--- config.mk ---
export PLATFORM = ihp-sg13g2
export DESIGN_NAME = fft_addr_gen_flat
export DESIGN_NICKNAME = d
export VERILOG_FILES = /design/src/rtl/fft_addr_gen_pkg.sv /design/src/rtl/fft_addr_gen_if.sv /design/src/rtl/fft_wb_delay.sv /design/src/rtl/fft_addr_gen.sv /design/src/flat_wrapper.sv
export SDC_FILE = /design/constraint.sdc
export NUM_CORES = 1
export LEC_CHECK = 0
export ABC_AREA = 1
export BUFFER_PORTS_ARGS = -buffer_cell sg13g2_buf_2
export CORE_ASPECT_RATIO = 1.25
export CORE_MARGIN = 20
export CORE_UTILIZATION = 58
export DETAILED_ROUTE_END_ITERATION = 16
export GPL_ROUTABILITY_DRIVEN = 0
export PLACE_DENSITY = 0.82
export SYNTH_ARGS = -nofsm -noshare
export SYNTH_HDL_FRONTEND = slang
export SYNTH_SLANG_ARGS = --single-unit
export TNS_END_PERCENT = 20
--- constraint.sdc ---
create_clock -name clk -period 1.5 [get_ports clk]
set_input_delay 0.3 -clock clk [delete_from_list [all_inputs] [get_ports clk]]
set_output_delay 0.3 -clock clk [all_outputs]
set_load 0.02 [all_outputs]
--- src/rtl/fft_addr_gen_pkg.sv ---
// -----------------------------------------------------------------------------
// fft_addr_gen_pkg
// Shared FFT parameters and helpers. The butterfly datapath (butterfly_unit)
// and the address generator both take their default sizes from here, so the
// write-back latency seen by the address generator always matches the
// butterfly pipeline.
//   DEF_LOG2N    : log2 of the transform size N
//   DEF_BFLY_LAT : butterfly input-to-output latency in cycles
//   DEF_N        : N = 2**DEF_LOG2N
//   DEF_WB_LAT   : read-to-write-back distance = 1 (RAM read) + butterfly
// -----------------------------------------------------------------------------
package fft_addr_gen_pkg;

  localparam int DEF_LOG2N    = 4;
  localparam int DEF_BFLY_LAT = 3;
  localparam int DEF_N        = 1 << DEF_LOG2N;
  localparam int DEF_WB_LAT   = 1 + DEF_BFLY_LAT;
  localparam int STAGE_W      = 4;

  typedef enum logic [1:0] {
    ST_IDLE  = 2'd0,
    ST_RUN   = 2'd1,
    ST_DRAIN = 2'd2,
    ST_DONE  = 2'd3
  } state_t;

  function automatic int unsigned wb_lat_of(input int unsigned bfly_lat);
    return 32'd1 + bfly_lat;
  endfunction

  // Pair index k with bit s cleared-in: the upper bits of k move up by one
  // position and bit s of the address becomes 0, giving the 'a' element.
  function automatic int unsigned pair_a(input int unsigned k, input int unsigned s);
    int unsigned low_mask;
    low_mask = (32'd1 << s) - 32'd1;
    return ((k >> s) << (s + 32'd1)) | (k & low_mask);
  endfunction

  // 'b' element sits exactly half = 2**s above 'a'.
  function automatic int unsigned pair_b(input int unsigned k, input int unsigned s);
    return pair_a(k, s) + (32'd1 << s);
  endfunction

  // Twiddle index: position inside the butterfly group, scaled to the
  // N/2-entry twiddle ROM.
  function automatic int unsigned tw_idx(input int unsigned k, input int unsigned s,
                                         input int unsigned log2n);
    int unsigned low_mask;
    low_mask = (32'd1 << s) - 32'd1;
    return (k & low_mask) << (log2n - 32'd1 - s);
  endfunction

endpackage

--- src/rtl/fft_addr_gen_if.sv ---
// -----------------------------------------------------------------------------
// fft_addr_gen_if
// Control/address bus between an FFT sequencer user (master) and the address
// generator (slave).
//   i_start                     : begin a full N-point transform
//   i_hold                      : suppress read issue (only with FFT_HOLD_EN)
//   o_busy / o_done             : transform in progress / completion pulse
//   o_rd_en, o_rd_addr_a/b      : butterfly read pair
//   o_tw_addr                   : twiddle ROM index for the pair being read
//   o_wr_en, o_wr_addr_a/b      : write-back pair
//   o_stage                     : current stage index
// Optional feature macro: FFT_HOLD_EN.
// -----------------------------------------------------------------------------
interface fft_addr_gen_if
  import fft_addr_gen_pkg::*;
#(
  parameter int LOG2N = DEF_LOG2N
);

  logic                 i_start;
`ifdef FFT_HOLD_EN
  logic                 i_hold;
`endif
  logic                 o_busy;
  logic                 o_done;
  logic                 o_rd_en;
  logic [LOG2N-1:0]     o_rd_addr_a;
  logic [LOG2N-1:0]     o_rd_addr_b;
  logic [LOG2N-2:0]     o_tw_addr;
  logic                 o_wr_en;
  logic [LOG2N-1:0]     o_wr_addr_a;
  logic [LOG2N-1:0]     o_wr_addr_b;
  logic [STAGE_W-1:0]   o_stage;

`ifdef FFT_HOLD_EN
  modport master (
    output i_start, i_hold,
    input  o_busy, o_done, o_rd_en, o_rd_addr_a, o_rd_addr_b, o_tw_addr,
           o_wr_en, o_wr_addr_a, o_wr_addr_b, o_stage
  );
  modport slave (
    input  i_start, i_hold,
    output o_busy, o_done, o_rd_en, o_rd_addr_a, o_rd_addr_b, o_tw_addr,
           o_wr_en, o_wr_addr_a, o_wr_addr_b, o_stage
  );
`else
  modport master (
    output i_start,
    input  o_busy, o_done, o_rd_en, o_rd_addr_a, o_rd_addr_b, o_tw_addr,
           o_wr_en, o_wr_addr_a, o_wr_addr_b, o_stage
  );
  modport slave (
    input  i_start,
    output o_busy, o_done, o_rd_en, o_rd_addr_a, o_rd_addr_b, o_tw_addr,
           o_wr_en, o_wr_addr_a, o_wr_addr_b, o_stage
  );
`endif

endinterface

--- src/rtl/fft_wb_delay.sv ---
// -----------------------------------------------------------------------------
// fft_wb_delay
// DEPTH-deep shift register carrying the read pair (valid + both addresses)
// forward to the write-back point. It shifts every cycle; a cycle with no
// read enters as a bubble.
//   clk, rst            : clock, asynchronous active-low clear
//   i_valid, i_addr_a/b : read pair entering the pipeline
//   o_valid, o_addr_a/b : write-back pair leaving the pipeline
//   o_pending           : a valid entry is still upstream of the output stage,
//                         i.e. more writes will follow the current cycle
// -----------------------------------------------------------------------------
module fft_wb_delay #(
  parameter int AW    = 4,
  parameter int DEPTH = 4
) (
  input  logic          clk,
  input  logic          rst,
  input  logic          i_valid,
  input  logic [AW-1:0] i_addr_a,
  input  logic [AW-1:0] i_addr_b,
  output logic          o_valid,
  output logic [AW-1:0] o_addr_a,
  output logic [AW-1:0] o_addr_b,
  output logic          o_pending
);

  logic          r_valid  [DEPTH];
  logic [AW-1:0] r_addr_a [DEPTH];
  logic [AW-1:0] r_addr_b [DEPTH];

  // NOTE: every pipeline entry, addresses included, is cleared on reset so an
  // in-flight pair can never surface as a write after reset is asserted.
  always_ff @(posedge clk or negedge rst) begin
    if (!rst) begin
      for (int i = 0; i < DEPTH; i++) begin
        r_valid[i]  <= 1'b0;
        r_addr_a[i] <= '0;
        r_addr_b[i] <= '0;
      end
    end else begin
      // NOTE: non-blocking assignments let every stage sample its
      // predecessor's old value, which is what makes this a shift register.
      r_valid[0]  <= i_valid;
      r_addr_a[0] <= i_valid ? i_addr_a : '0;
      r_addr_b[0] <= i_valid ? i_addr_b : '0;
      for (int i = 1; i < DEPTH; i++) begin
        r_valid[i]  <= r_valid[i-1];
        r_addr_a[i] <= r_addr_a[i-1];
        r_addr_b[i] <= r_addr_b[i-1];
      end
    end
  end

  assign o_valid  = r_valid[DEPTH-1];
  assign o_addr_a = r_addr_a[DEPTH-1];
  assign o_addr_b = r_addr_b[DEPTH-1];

  always_comb begin
    o_pending = 1'b0;
    for (int i = 0; i < DEPTH - 1; i++) begin
      o_pending = o_pending | r_valid[i];
    end
  end

endmodule

--- src/rtl/fft_addr_gen.sv ---
// -----------------------------------------------------------------------------
// fft_addr_gen
// In-place radix-2 FFT address generator. For each stage s = 0..LOG2N-1 it
// issues the N/2 butterfly read pairs with their twiddle index, then drains
// the write-back pipeline before starting the next stage so no stage reads an
// element the previous stage has not yet written.
//   clk        : sole clock
//   rst        : asynchronous active-low reset
//   bus        : fft_addr_gen_if.slave (start/hold in; status, read, twiddle,
//                write-back and stage out)
// Parameters: LOG2N (2..10), BFLY_LAT; defaults come from fft_addr_gen_pkg.
// Optional feature macro: FFT_HOLD_EN adds i_hold, which freezes read issue
// while running. Without it the generator never stalls.
// -----------------------------------------------------------------------------
module fft_addr_gen
  import fft_addr_gen_pkg::*;
#(
  parameter int LOG2N    = DEF_LOG2N,
  parameter int BFLY_LAT = DEF_BFLY_LAT
) (
  input  logic             clk,
  input  logic             rst,
  fft_addr_gen_if.slave    bus
);

  localparam int N      = 1 << LOG2N;
  localparam int WB_LAT = int'(wb_lat_of(BFLY_LAT));
  localparam int KW     = LOG2N - 1;

  localparam logic [KW-1:0]      K_LAST = KW'(N / 2 - 1);
  localparam logic [STAGE_W-1:0] S_LAST = STAGE_W'(LOG2N - 1);

  state_t               r_state;
  state_t               w_state_nxt;
  logic [KW-1:0]        r_k;
  logic [KW-1:0]        w_k_nxt;
  logic [STAGE_W-1:0]   r_s;
  logic [STAGE_W-1:0]   w_s_nxt;

  logic                 w_hold;
  logic                 w_issue;
  logic                 w_pending;
  logic [LOG2N-1:0]     w_rd_a;
  logic [LOG2N-1:0]     w_rd_b;
  logic [KW-1:0]        w_tw;
  logic                 w_wr_en;
  logic [LOG2N-1:0]     w_wr_a;
  logic [LOG2N-1:0]     w_wr_b;

`ifdef FFT_HOLD_EN
  assign w_hold = bus.i_hold;
`else
  assign w_hold = 1'b0;
`endif

  // State register.
  always_ff @(posedge clk or negedge rst) begin
    if (!rst) begin
      r_state <= ST_IDLE;
      r_k     <= '0;
      r_s     <= '0;
    end else begin
      r_state <= w_state_nxt;
      r_k     <= w_k_nxt;
      r_s     <= w_s_nxt;
    end
  end

  // Next-state logic.
  always_comb begin
    // NOTE: every output of this block is given a default first so no path
    // through the case statement leaves it unassigned (which would infer a latch).
    w_state_nxt = r_state;
    w_k_nxt     = r_k;
    w_s_nxt     = r_s;
    w_issue     = 1'b0;

    unique case (r_state)
      ST_IDLE: begin
        if (bus.i_start) begin
          w_state_nxt = ST_RUN;
          w_k_nxt     = '0;
          w_s_nxt     = '0;
        end
      end

      ST_RUN: begin
        if (!w_hold) begin
          w_issue = 1'b1;
          if (r_k == K_LAST) begin
            w_state_nxt = ST_DRAIN;
            w_k_nxt     = '0;
          end else begin
            w_k_nxt = r_k + KW'(1);
          end
        end
      end

      // Leave when only the output stage can still hold a write: that write
      // completes this cycle, so the next stage's first read lands one cycle
      // after the previous stage's last write.
      ST_DRAIN: begin
        if (!w_pending) begin
          if (r_s == S_LAST) begin
            w_state_nxt = ST_DONE;
            w_s_nxt     = '0;
          end else begin
            w_state_nxt = ST_RUN;
            w_s_nxt     = r_s + STAGE_W'(1);
          end
        end
      end

      ST_DONE: begin
        w_state_nxt = ST_IDLE;
      end

      default: begin
        w_state_nxt = ST_IDLE;
      end
    endcase
  end

  // Read pair and twiddle for the current (k, s), forced to zero when idle.
  always_comb begin
    w_rd_a = '0;
    w_rd_b = '0;
    w_tw   = '0;
    if (w_issue) begin
      w_rd_a = LOG2N'(pair_a(32'(r_k), 32'(r_s)));
      w_rd_b = LOG2N'(pair_b(32'(r_k), 32'(r_s)));
      w_tw   = KW'(tw_idx(32'(r_k), 32'(r_s), 32'(LOG2N)));
    end
  end

  fft_wb_delay #(
    .AW    (LOG2N),
    .DEPTH (WB_LAT)
  ) u_wb_delay (
    .clk       (clk),
    .rst       (rst),
    .i_valid   (w_issue),
    .i_addr_a  (w_rd_a),
    .i_addr_b  (w_rd_b),
    .o_valid   (w_wr_en),
    .o_addr_a  (w_wr_a),
    .o_addr_b  (w_wr_b),
    .o_pending (w_pending)
  );

  assign bus.o_busy      = (r_state == ST_RUN) || (r_state == ST_DRAIN);
  assign bus.o_done      = (r_state == ST_DONE);
  assign bus.o_rd_en     = w_issue;
  assign bus.o_rd_addr_a = w_rd_a;
  assign bus.o_rd_addr_b = w_rd_b;
  assign bus.o_tw_addr   = w_tw;
  assign bus.o_wr_en     = w_wr_en;
  assign bus.o_wr_addr_a = w_wr_a;
  assign bus.o_wr_addr_b = w_wr_b;
  assign bus.o_stage     = r_s;

endmodule

--- src/flat_wrapper.sv ---
// flat-port wrapper written by rule: the top's interface ports become plain ports
module fft_addr_gen_flat import fft_addr_gen_pkg::*;
#(
  parameter int LOG2N    = DEF_LOG2N,
  parameter int BFLY_LAT = DEF_BFLY_LAT
)
  (clk, rst, bus_i_start, bus_o_busy, bus_o_done, bus_o_rd_en, bus_o_rd_addr_a, bus_o_rd_addr_b, bus_o_tw_addr, bus_o_wr_en, bus_o_wr_addr_a, bus_o_wr_addr_b, bus_o_stage);
  fft_addr_gen_if #(.LOG2N(LOG2N)) bus_i ();
  input  logic clk;
  input  logic rst;
  input wire logic [$bits(bus_i.i_start)-1:0] bus_i_start;
  output wire logic [$bits(bus_i.o_busy)-1:0] bus_o_busy;
  output wire logic [$bits(bus_i.o_done)-1:0] bus_o_done;
  output wire logic [$bits(bus_i.o_rd_en)-1:0] bus_o_rd_en;
  output wire logic [$bits(bus_i.o_rd_addr_a)-1:0] bus_o_rd_addr_a;
  output wire logic [$bits(bus_i.o_rd_addr_b)-1:0] bus_o_rd_addr_b;
  output wire logic [$bits(bus_i.o_tw_addr)-1:0] bus_o_tw_addr;
  output wire logic [$bits(bus_i.o_wr_en)-1:0] bus_o_wr_en;
  output wire logic [$bits(bus_i.o_wr_addr_a)-1:0] bus_o_wr_addr_a;
  output wire logic [$bits(bus_i.o_wr_addr_b)-1:0] bus_o_wr_addr_b;
  output wire logic [$bits(bus_i.o_stage)-1:0] bus_o_stage;
  assign bus_i.i_start = bus_i_start;
  assign bus_o_busy = bus_i.o_busy;
  assign bus_o_done = bus_i.o_done;
  assign bus_o_rd_en = bus_i.o_rd_en;
  assign bus_o_rd_addr_a = bus_i.o_rd_addr_a;
  assign bus_o_rd_addr_b = bus_i.o_rd_addr_b;
  assign bus_o_tw_addr = bus_i.o_tw_addr;
  assign bus_o_wr_en = bus_i.o_wr_en;
  assign bus_o_wr_addr_a = bus_i.o_wr_addr_a;
  assign bus_o_wr_addr_b = bus_i.o_wr_addr_b;
  assign bus_o_stage = bus_i.o_stage;
  fft_addr_gen #(.LOG2N(LOG2N), .BFLY_LAT(BFLY_LAT)) u_core (.clk(clk), .rst(rst), .bus(bus_i));
endmodule
==> metrics.md, run 1 <==
| Metric | Value |
|---|---|
| Fin. Hold Viols | 0 |
| Vias in the first global route | 1172 |
| Worst Setup SP | u_core.bus.o_stage[1] |
| Critical path type | reg -> out |
| FMAX | 676 MHz |
| Die Height | 121 um |
| Share of the synthesized area in the top cell type | 0.716 |
| Final ANT Viol Nets | 0 |
| First-pass GRT wire length | 7.26 mm |
| # rows | 20 |
| Total gr overflow | 0 |
| Count leader, synth | dfrbpq_1 |
| Peak VDD IR | 8.94 mV |
| DRT Pass-1 Iters | 4 |
| I/O pin cnt | 30 |
| Max-fanout violation count | 0 |
| Hold buffer count at CTS | 0 |
| Yosys reg bits | 45 |
| Placed instance area | 0.00335 mm2 |
| Post-synthesis simple-gate area fraction | 0.170 |
| Setup TNS | 0 ps |
| Critical path destination | bus_o_rd_addr_b[3] |
| R2r startpoint | u_core.r_k[1] |
| Yosys warns | 1 |
| Arr. time, crit path | 1180 ps |
| CTS buffer count | 9 |
| Post-synthesis cell type count | 18 |
| Die width | 105 um |
| Clk sinks | 45 |
| Worst slew pin tran | 313 ps |
| Detail-routed via count per cell | 5.76 |
| Reg2reg end | u_core.bus.o_stage[2] |
| Slew headroom | 0.875 |
| CTS Root Cell | buf_4 |
| Top area cells in the synthesized netlist | dfrbpq_1, nand2_1, nor2_1, nand3_1, inv_1 |
| Critical Path RT | 1200 ps |
| Via count | 1186 |
| Lkg Pwr | 105 nW |
| Core Area | 0.00490 mm2 |
| Hold WC Path Type | reg -> reg |
| Crit path launch type | flop |
| Power Total | 0.00355 W |
| Worst-case reg-to-reg path depth | 7 |
| Initial core utilization | 0.629 |
| Post-synthesis cell area | 0.00308 mm2 |
| Xor/xnor share of the synthesized area | 0.00943 |
| DIE AREA | 0.0128 mm2 |
| Area occupied by multi-input gates | 742 um2 |
| Top_reg_cell synth | dfrbpq_1 |
| RSZ-0062 raised after global routing | true |
| Hpwl dp | 3.62 mm |
| Status | completed |
| Total track usage | 0.0551 |
| Share of layout cells above drive strength 1 | 0.306 |
| Final Instance Area | 0.00361 mm2 |
| Slew Viols, Final | 0 |
| Tapcells | 0 |
| Tmin final | 1480 ps |
| Complex-gate fraction of the synthesized area | 0.0501 |
| Clock buffer depth | 2 |
| # setup viols final | 0 |
| Largest net degree at the start of global routing | 9 |
| Metal4 wire length | 357 um |
| Initial DRC Count | 47 |
| R2R Setup Slk | 300 ps |
| CTS H-tree lvls | 3 |
| CTS tree | built |
| Pwr per Cell Area | 983 mW/mm2 |
| Post-synth top area cell | dfrbpq_1 |
| Clock skew | 5.29 ps |
| Post-synth top cells | dfrbpq_1, nand2_1, inv_1 |
| Skew-Pair Late Insertion Delay | 220 ps |
| Critical Path End Type | primary output |
| Metal3 Routed Length | 1.78 mm |
| Initial antenna violation count | 0 |
| Syn_nets | 159 |
| Final wirelength | 4.73 mm |
| Syn avg cell area | 19.7 um2 |
| Reg area | 0.00222 mm2 |
| Seq/Total Area, Yosys | 0.716 |
| Hold Slack | 190 ps |
| Wire length per cell | 23.0 um |
| Mux share of post-synthesis cell area | 0 |
| DRC Markers | 0 |
| Area Overhead vs Synth | 17.4% |
| Crit-path max FO | 6 |
| Fin crit share | 0.986 |
| IO buf count | 29 |
| Max-cap viol count | 0 |
| Number of fill cells | 204 |
| Mapped Cells | 156 |
| # diodes | 0 |
| DRT Metal2 WL | 2.59 mm |
| Final #Nets | 208 |
| CTS clk-pin slew, worst paths | 40 ps |
| Main combinational cell family by area after synthesis | simple AND/OR/NAND/NOR gates |
==> what timing repair did <==
item                                    in CTS  in global routing
pin swaps                                    0                  3
setup buffers                                3                  5
gates resized for setup                     11                 11
endpoints found under the setup margin       7                 10
==> state kept, by name (all words and copies together), names as in the netlist <==
name,count
u_core.u_wb_delay.o_valid,1
u_core.r_state,2
u_core.u_wb_delay.r_valid,3
u_core.u_wb_delay.o_addr_a,4
u_core.u_wb_delay.r_addr_b,12
u_core.u_wb_delay.r_addr_a,12
u_core.r_k,3
u_core.bus.o_stage,4
u_core.u_wb_delay.o_addr_b,4
==> layer usage <==
layer	track usage	part of all wire	up-vias
Metal5	0	0	-
Metal4	0.00633	0.075	0
Metal3	0.0692	0.38	50
Metal2	0.159	0.55	513
Metal1	-	-	623
==> cells in the final DEF, fill, tap and decap left out, types with 3 or more instances in the layout <==
cell,synthesis,final
inv_1,19,19
nand2_1,24,22
a21oi_1,4,4
nand3_1,14,14
inv_2,0,3
o21ai_1,8,8
buf_4,0,9
a22oi_1,3,3
buf_1,9,14
dfrbpq_2,0,6
nor2_2,1,9
buf_2,0,33
nand2b_1,3,3
nand2_2,1,3
nor2_1,18,10
dfrbpq_1,45,39
==> cell families (layout without fill, tap and decap cells) <==
family | count (synthesis) | after routing
AND/OR/NAND/NOR | 65 | 65
AO/OA/AOI/OAI | 16 | 16
flip-flops | 45 | 45
XOR/XNOR | 2 | 2
buffers and inverters | 28 | 78
==> metrics by stage <==
stage | setup WS (ps) | instances | util
floorplan | 235 | 156 | -
global placement | 226 | 186 | 0.684
detailed placement | 125 | 186 | 0.684
CTS | 8.83 | 201 | 0.724
global route | -78.6 | 206 | 0.738
finish | 20.7 | 206 | 0.738
==> worst min-delay path by stage <==
stage	endpoint	from	cells past startpoint	slack, ps
after CTS	u_core.u_wb_delay.r_addr_b[6]	u_core.u_wb_delay.r_addr_b[10]	0	190
after global placement	u_core.u_wb_delay.r_addr_a[9]	u_core.u_wb_delay.r_addr_a[13]	0	180
final	u_core.u_wb_delay.r_addr_b[6]	u_core.u_wb_delay.r_addr_b[10]	0	190
after detailed placement	u_core.u_wb_delay.o_addr_a[2]	u_core.u_wb_delay.r_addr_a[6]	0	180
after floorplan	u_core.u_wb_delay.o_addr_a[0]	u_core.u_wb_delay.r_addr_a[4]	0	180
after global routing	u_core.u_wb_delay.r_addr_b[6]	u_core.u_wb_delay.r_addr_b[10]	0	190
==> where the power goes <==
part           internal, W  total (W)  switching [W]
Sequential         0.00218    0.00227      0.0000899
Combinational     0.000285   0.000828       0.000543
Clock             0.000226   0.000459       0.000233
==> critical path, stage by stage (launching register included) <==
cell and delay [ps]:
dfrbpq_2 220, inv_1 70, nor2_2 80, nand2_1 60, nand3_1 60, nand3_1 80, nand2_1 70, nand3_1 110
nand3_1 80, buf_2 110
==> final cells by class <==
class,instances,area share
Clock buffer,9,0.0361
Multi-Input combinational cell,83,0.205
Timing Repair Buffer,47,0.111
Sequential cell,45,0.613
Inverter,19,0.0301
Clock inverter,3,0.00452
No activity file was read; power rests on OpenSTA's default activity.
==> run 2, diff against run 1 <==
RECOVER_POWER = 50   (was default)
==> run 2 against run 1 <==
Against the previous run: utilization is 0.074 points lower; routed wire length is 0.21% lower; first-iteration DRC count stayed put; via count hardly changed; clock skew hardly changed; final area is 0.10% lower; critical path type unchanged; global-route usage stayed put; power hardly changed; sequential power hardly changed; combinational power hardly changed; non-clock buffer count stayed put; die area stayed put.
==> metrics.md, run 2 (synthesis results as in run 1) <==
| Metric | Value |
|---|---|
| Crit path launch type | flop |
| Detail-routed via count per cell | 5.76 (about the same) |
| Sw Ratio | 0.244 (about the same) |
| Largest regs | u_core.u_wb_delay.r_addr_a: 12 flops, u_core.u_wb_delay.r_addr_b: 12 flops |
| I/O pin cnt | 30 (unchanged) |
| Tapcells | 0 (unchanged) |
| Hpwl dp | 3.62 mm (unchanged) |
| Hold buffer count at CTS | 0 (unchanged) |
| Core Area | 0.00490 mm2 (unchanged) |
| Most frequent cells in the layout | dfrbpq_1, buf_2, nand2_1 |
| Slew Viols, Final | 0 (unchanged) |
| Share of layout cells above drive strength 1 | 0.296 (-0.00971) |
| DRC Markers | 0 (unchanged) |
| Max-fanout violation count | 0 (unchanged) |
| Final Instance Area | 0.00361 mm2 (-0.10%) |
| Initial antenna violation count | 0 (unchanged) |
| Reg2reg end | u_core.bus.o_stage[2] |
| Critical path type | reg -> out |
| Die Height | 121 um (unchanged) |
| Area Overhead vs Synth | 17.3% |
| DIE AREA | 0.0128 mm2 (unchanged) |
| FMAX | 676 MHz (about the same) |
| DRT Pass-1 Iters | 4 (unchanged) |
| Reg area | 0.00222 mm2 (unchanged) |
| Fin. Hold Viols | 0 (unchanged) |
| Total track usage | 0.0551 (unchanged) |
| Clock power share | 0.129 (about the same) |
| Worst slew pin tran | 313 ps (unchanged) |
| WHS Endpoint | u_core.u_wb_delay.r_addr_b[6] |
| Clock buffer depth | 2 (unchanged) |
| Final ANT Viol Nets | 0 (unchanged) |
| Clk sinks | 45 (unchanged) |
| Die width | 105 um (unchanged) |
| Setup ws final | 20.7 ps (+0.0573 ps) |
| # diodes | 0 (unchanged) |
| R2r startpoint | u_core.r_k[1] |
| CTS H-tree lvls | 3 (unchanged) |
| Tmin final | 1480 ps (-0.0573 ps) |
| Placed instance area | 0.00335 mm2 (unchanged) |
| Int Power | 0.00269 W (about the same) |
| Crit-path max FO | 6 (unchanged) |
| Area occupied by multi-input gates | 742 um2 (unchanged) |
| Initial core utilization | 0.629 (unchanged) |
| Gate power share | 0.233 (about the same) |
| Final wirelength | 4.72 mm (-0.21%) |
| Pwr per Cell Area | 984 mW/mm2 (about the same) |
| CTS Root Cell | buf_4 |
| Hold WC Path Type | reg -> reg |
| IO buf count | 29 (unchanged) |
| Number of fill cells | 205 (+0.49%) |
| Peak VDD IR | 8.95 mV (about the same) |
| CTS buffer count | 9 (unchanged) |
| Largest net degree at the start of global routing | 9 (unchanged) |
| R2R Setup Slk | 300 ps (about the same) |
| Wire length per cell | 22.9 um (-0.21%) |
| Status | completed |
| Dpl ws | 125 ps (unchanged) |
| Slew headroom | 0.875 (unchanged) |
| Worst-case reg-to-reg path depth | 7 (unchanged) |
| Arr. time, crit path | 1180 ps (about the same) |
| Hold Path Cell Cnt | 0 (unchanged) |
| CTS clk-pin slew, worst paths | 40 ps (about the same) |
| Skew-Pair Late Insertion Delay | 220 ps (about the same) |
| # rows | 20 (unchanged) |
| Hold Crit Start | u_core.u_wb_delay.r_addr_b[10] |
| Lkg Pwr | 105 nW (-0.14%) |
| Vias in the first global route | 1172 (unchanged) |
| RSZ-0062 raised after global routing | true |
| # setup viols final | 0 (unchanged) |
| Max-cap viol count | 0 (unchanged) |
| Setup TNS | 0 ps (unchanged) |
| Via count | 1187 (+0.084%) |
| CTS tree | built |
| Critical Path RT | 1200 ps (about the same) |
| First-pass GRT wire length | 7.26 mm (unchanged) |
| Total gr overflow | 0 (unchanged) |
| Net Sw Power | 0.000867 W (about the same) |
| Final #Nets | 208 (unchanged) |
| Clock skew | 5.27 ps (-0.0250 ps) |
| Critical Path End Type | primary output |
| Fin crit share | 0.986 (about the same) |
| Initial DRC Count | 47 (unchanged) |
| Most common cell after layout, fill and taps aside | dfrbpq_1 |
| Sequential power share | 0.638 (about the same) |
[run 2: changes by cell type in the layout (fill, tap and decap cells not counted)]
cell and change:
buf_1 +2, buf_2 -2
[run 2: power by group through the flow]
| stage | Clock, W | Sequential (W) | Combinational, W |
|---|---|---|---|
| 6_report | 0.000459 | 0.00227 | 0.000828 |
| 5_1_grt | 0.000517 | 0.00229 | 0.000908 |
| 4_1_cts | 0.000476 | 0.00227 | 0.000785 |
| 3_5_place_dp | 0 | 0.00229 | 0.000760 |
| 3_3_place_gp | 0 | 0.00227 | 0.000739 |
| 2_1_floorplan | 0 | 0.00226 | 0.000482 |
[run 2: timing repair]
item,CTS,global route
pin swaps,0,3
hold endpoints to repair,0,0
setup endpoints to repair,7,10
setup buffers,3,5
gates resized for setup,11,11
[run 2: metal layers]
layer   GRT usage  vias up  wire length (um)
Metal2      0.159      513              2590
Metal3     0.0692       50              1770
Metal4    0.00633        0               357
Metal1          -      624                 -
Metal5          0        -                 0
[run 2: worst max path at each step]
stage / startpoint / endpoint / slack (ps) / cells past startpoint
6_report: u_core.bus.o_stage[1] / bus_o_rd_addr_b[3] / 20 / 9
5_1_grt: u_core.bus.o_stage[1] / bus_o_rd_addr_b[1] / -80 / 11
4_1_cts: u_core.bus.o_stage[3] / bus_o_tw_addr[2] / 9 / 8
3_5_place_dp: u_core.bus.o_stage[0] / bus_o_rd_addr_b[3] / 120 / 9
3_3_place_gp: u_core.bus.o_stage[0] / bus_o_rd_addr_b[3] / 230 / 9
2_1_floorplan: u_core.bus.o_stage[0] / bus_o_rd_addr_b[1] / 240 / 10
[run 2: area by class of cell]
cell class,instances,area share
sequential,45,0.614
inverter,19,0.0302
multi-input combinational,83,0.206
clock inverter,3,0.00452
clock buffer,9,0.0362
timing repair buffer,47,0.110
[run 2: metrics by stage]
step | power [W] | hold WS (ps) | std cells | util
after detailed placement | 0.00305 | 184 | 186 | 0.684
after floorplan | 0.00274 | 184 | 156 | -
after CTS | 0.00353 | 189 | 201 | 0.724
after global placement | 0.00301 | 185 | 186 | 0.684
after global routing | 0.00372 | 187 | 206 | 0.737
final | 0.00355 | 190 | 206 | 0.737
[run 2: critical path: stages (launching register included)]
cell,delay [ps]
dfrbpq_2,220
inv_1,70
nor2_2,80
nand2_1,60
nand3_1,60
nand3_1,80
nand2_1,70
nand3_1,110
nand3_1,80
buf_2,110
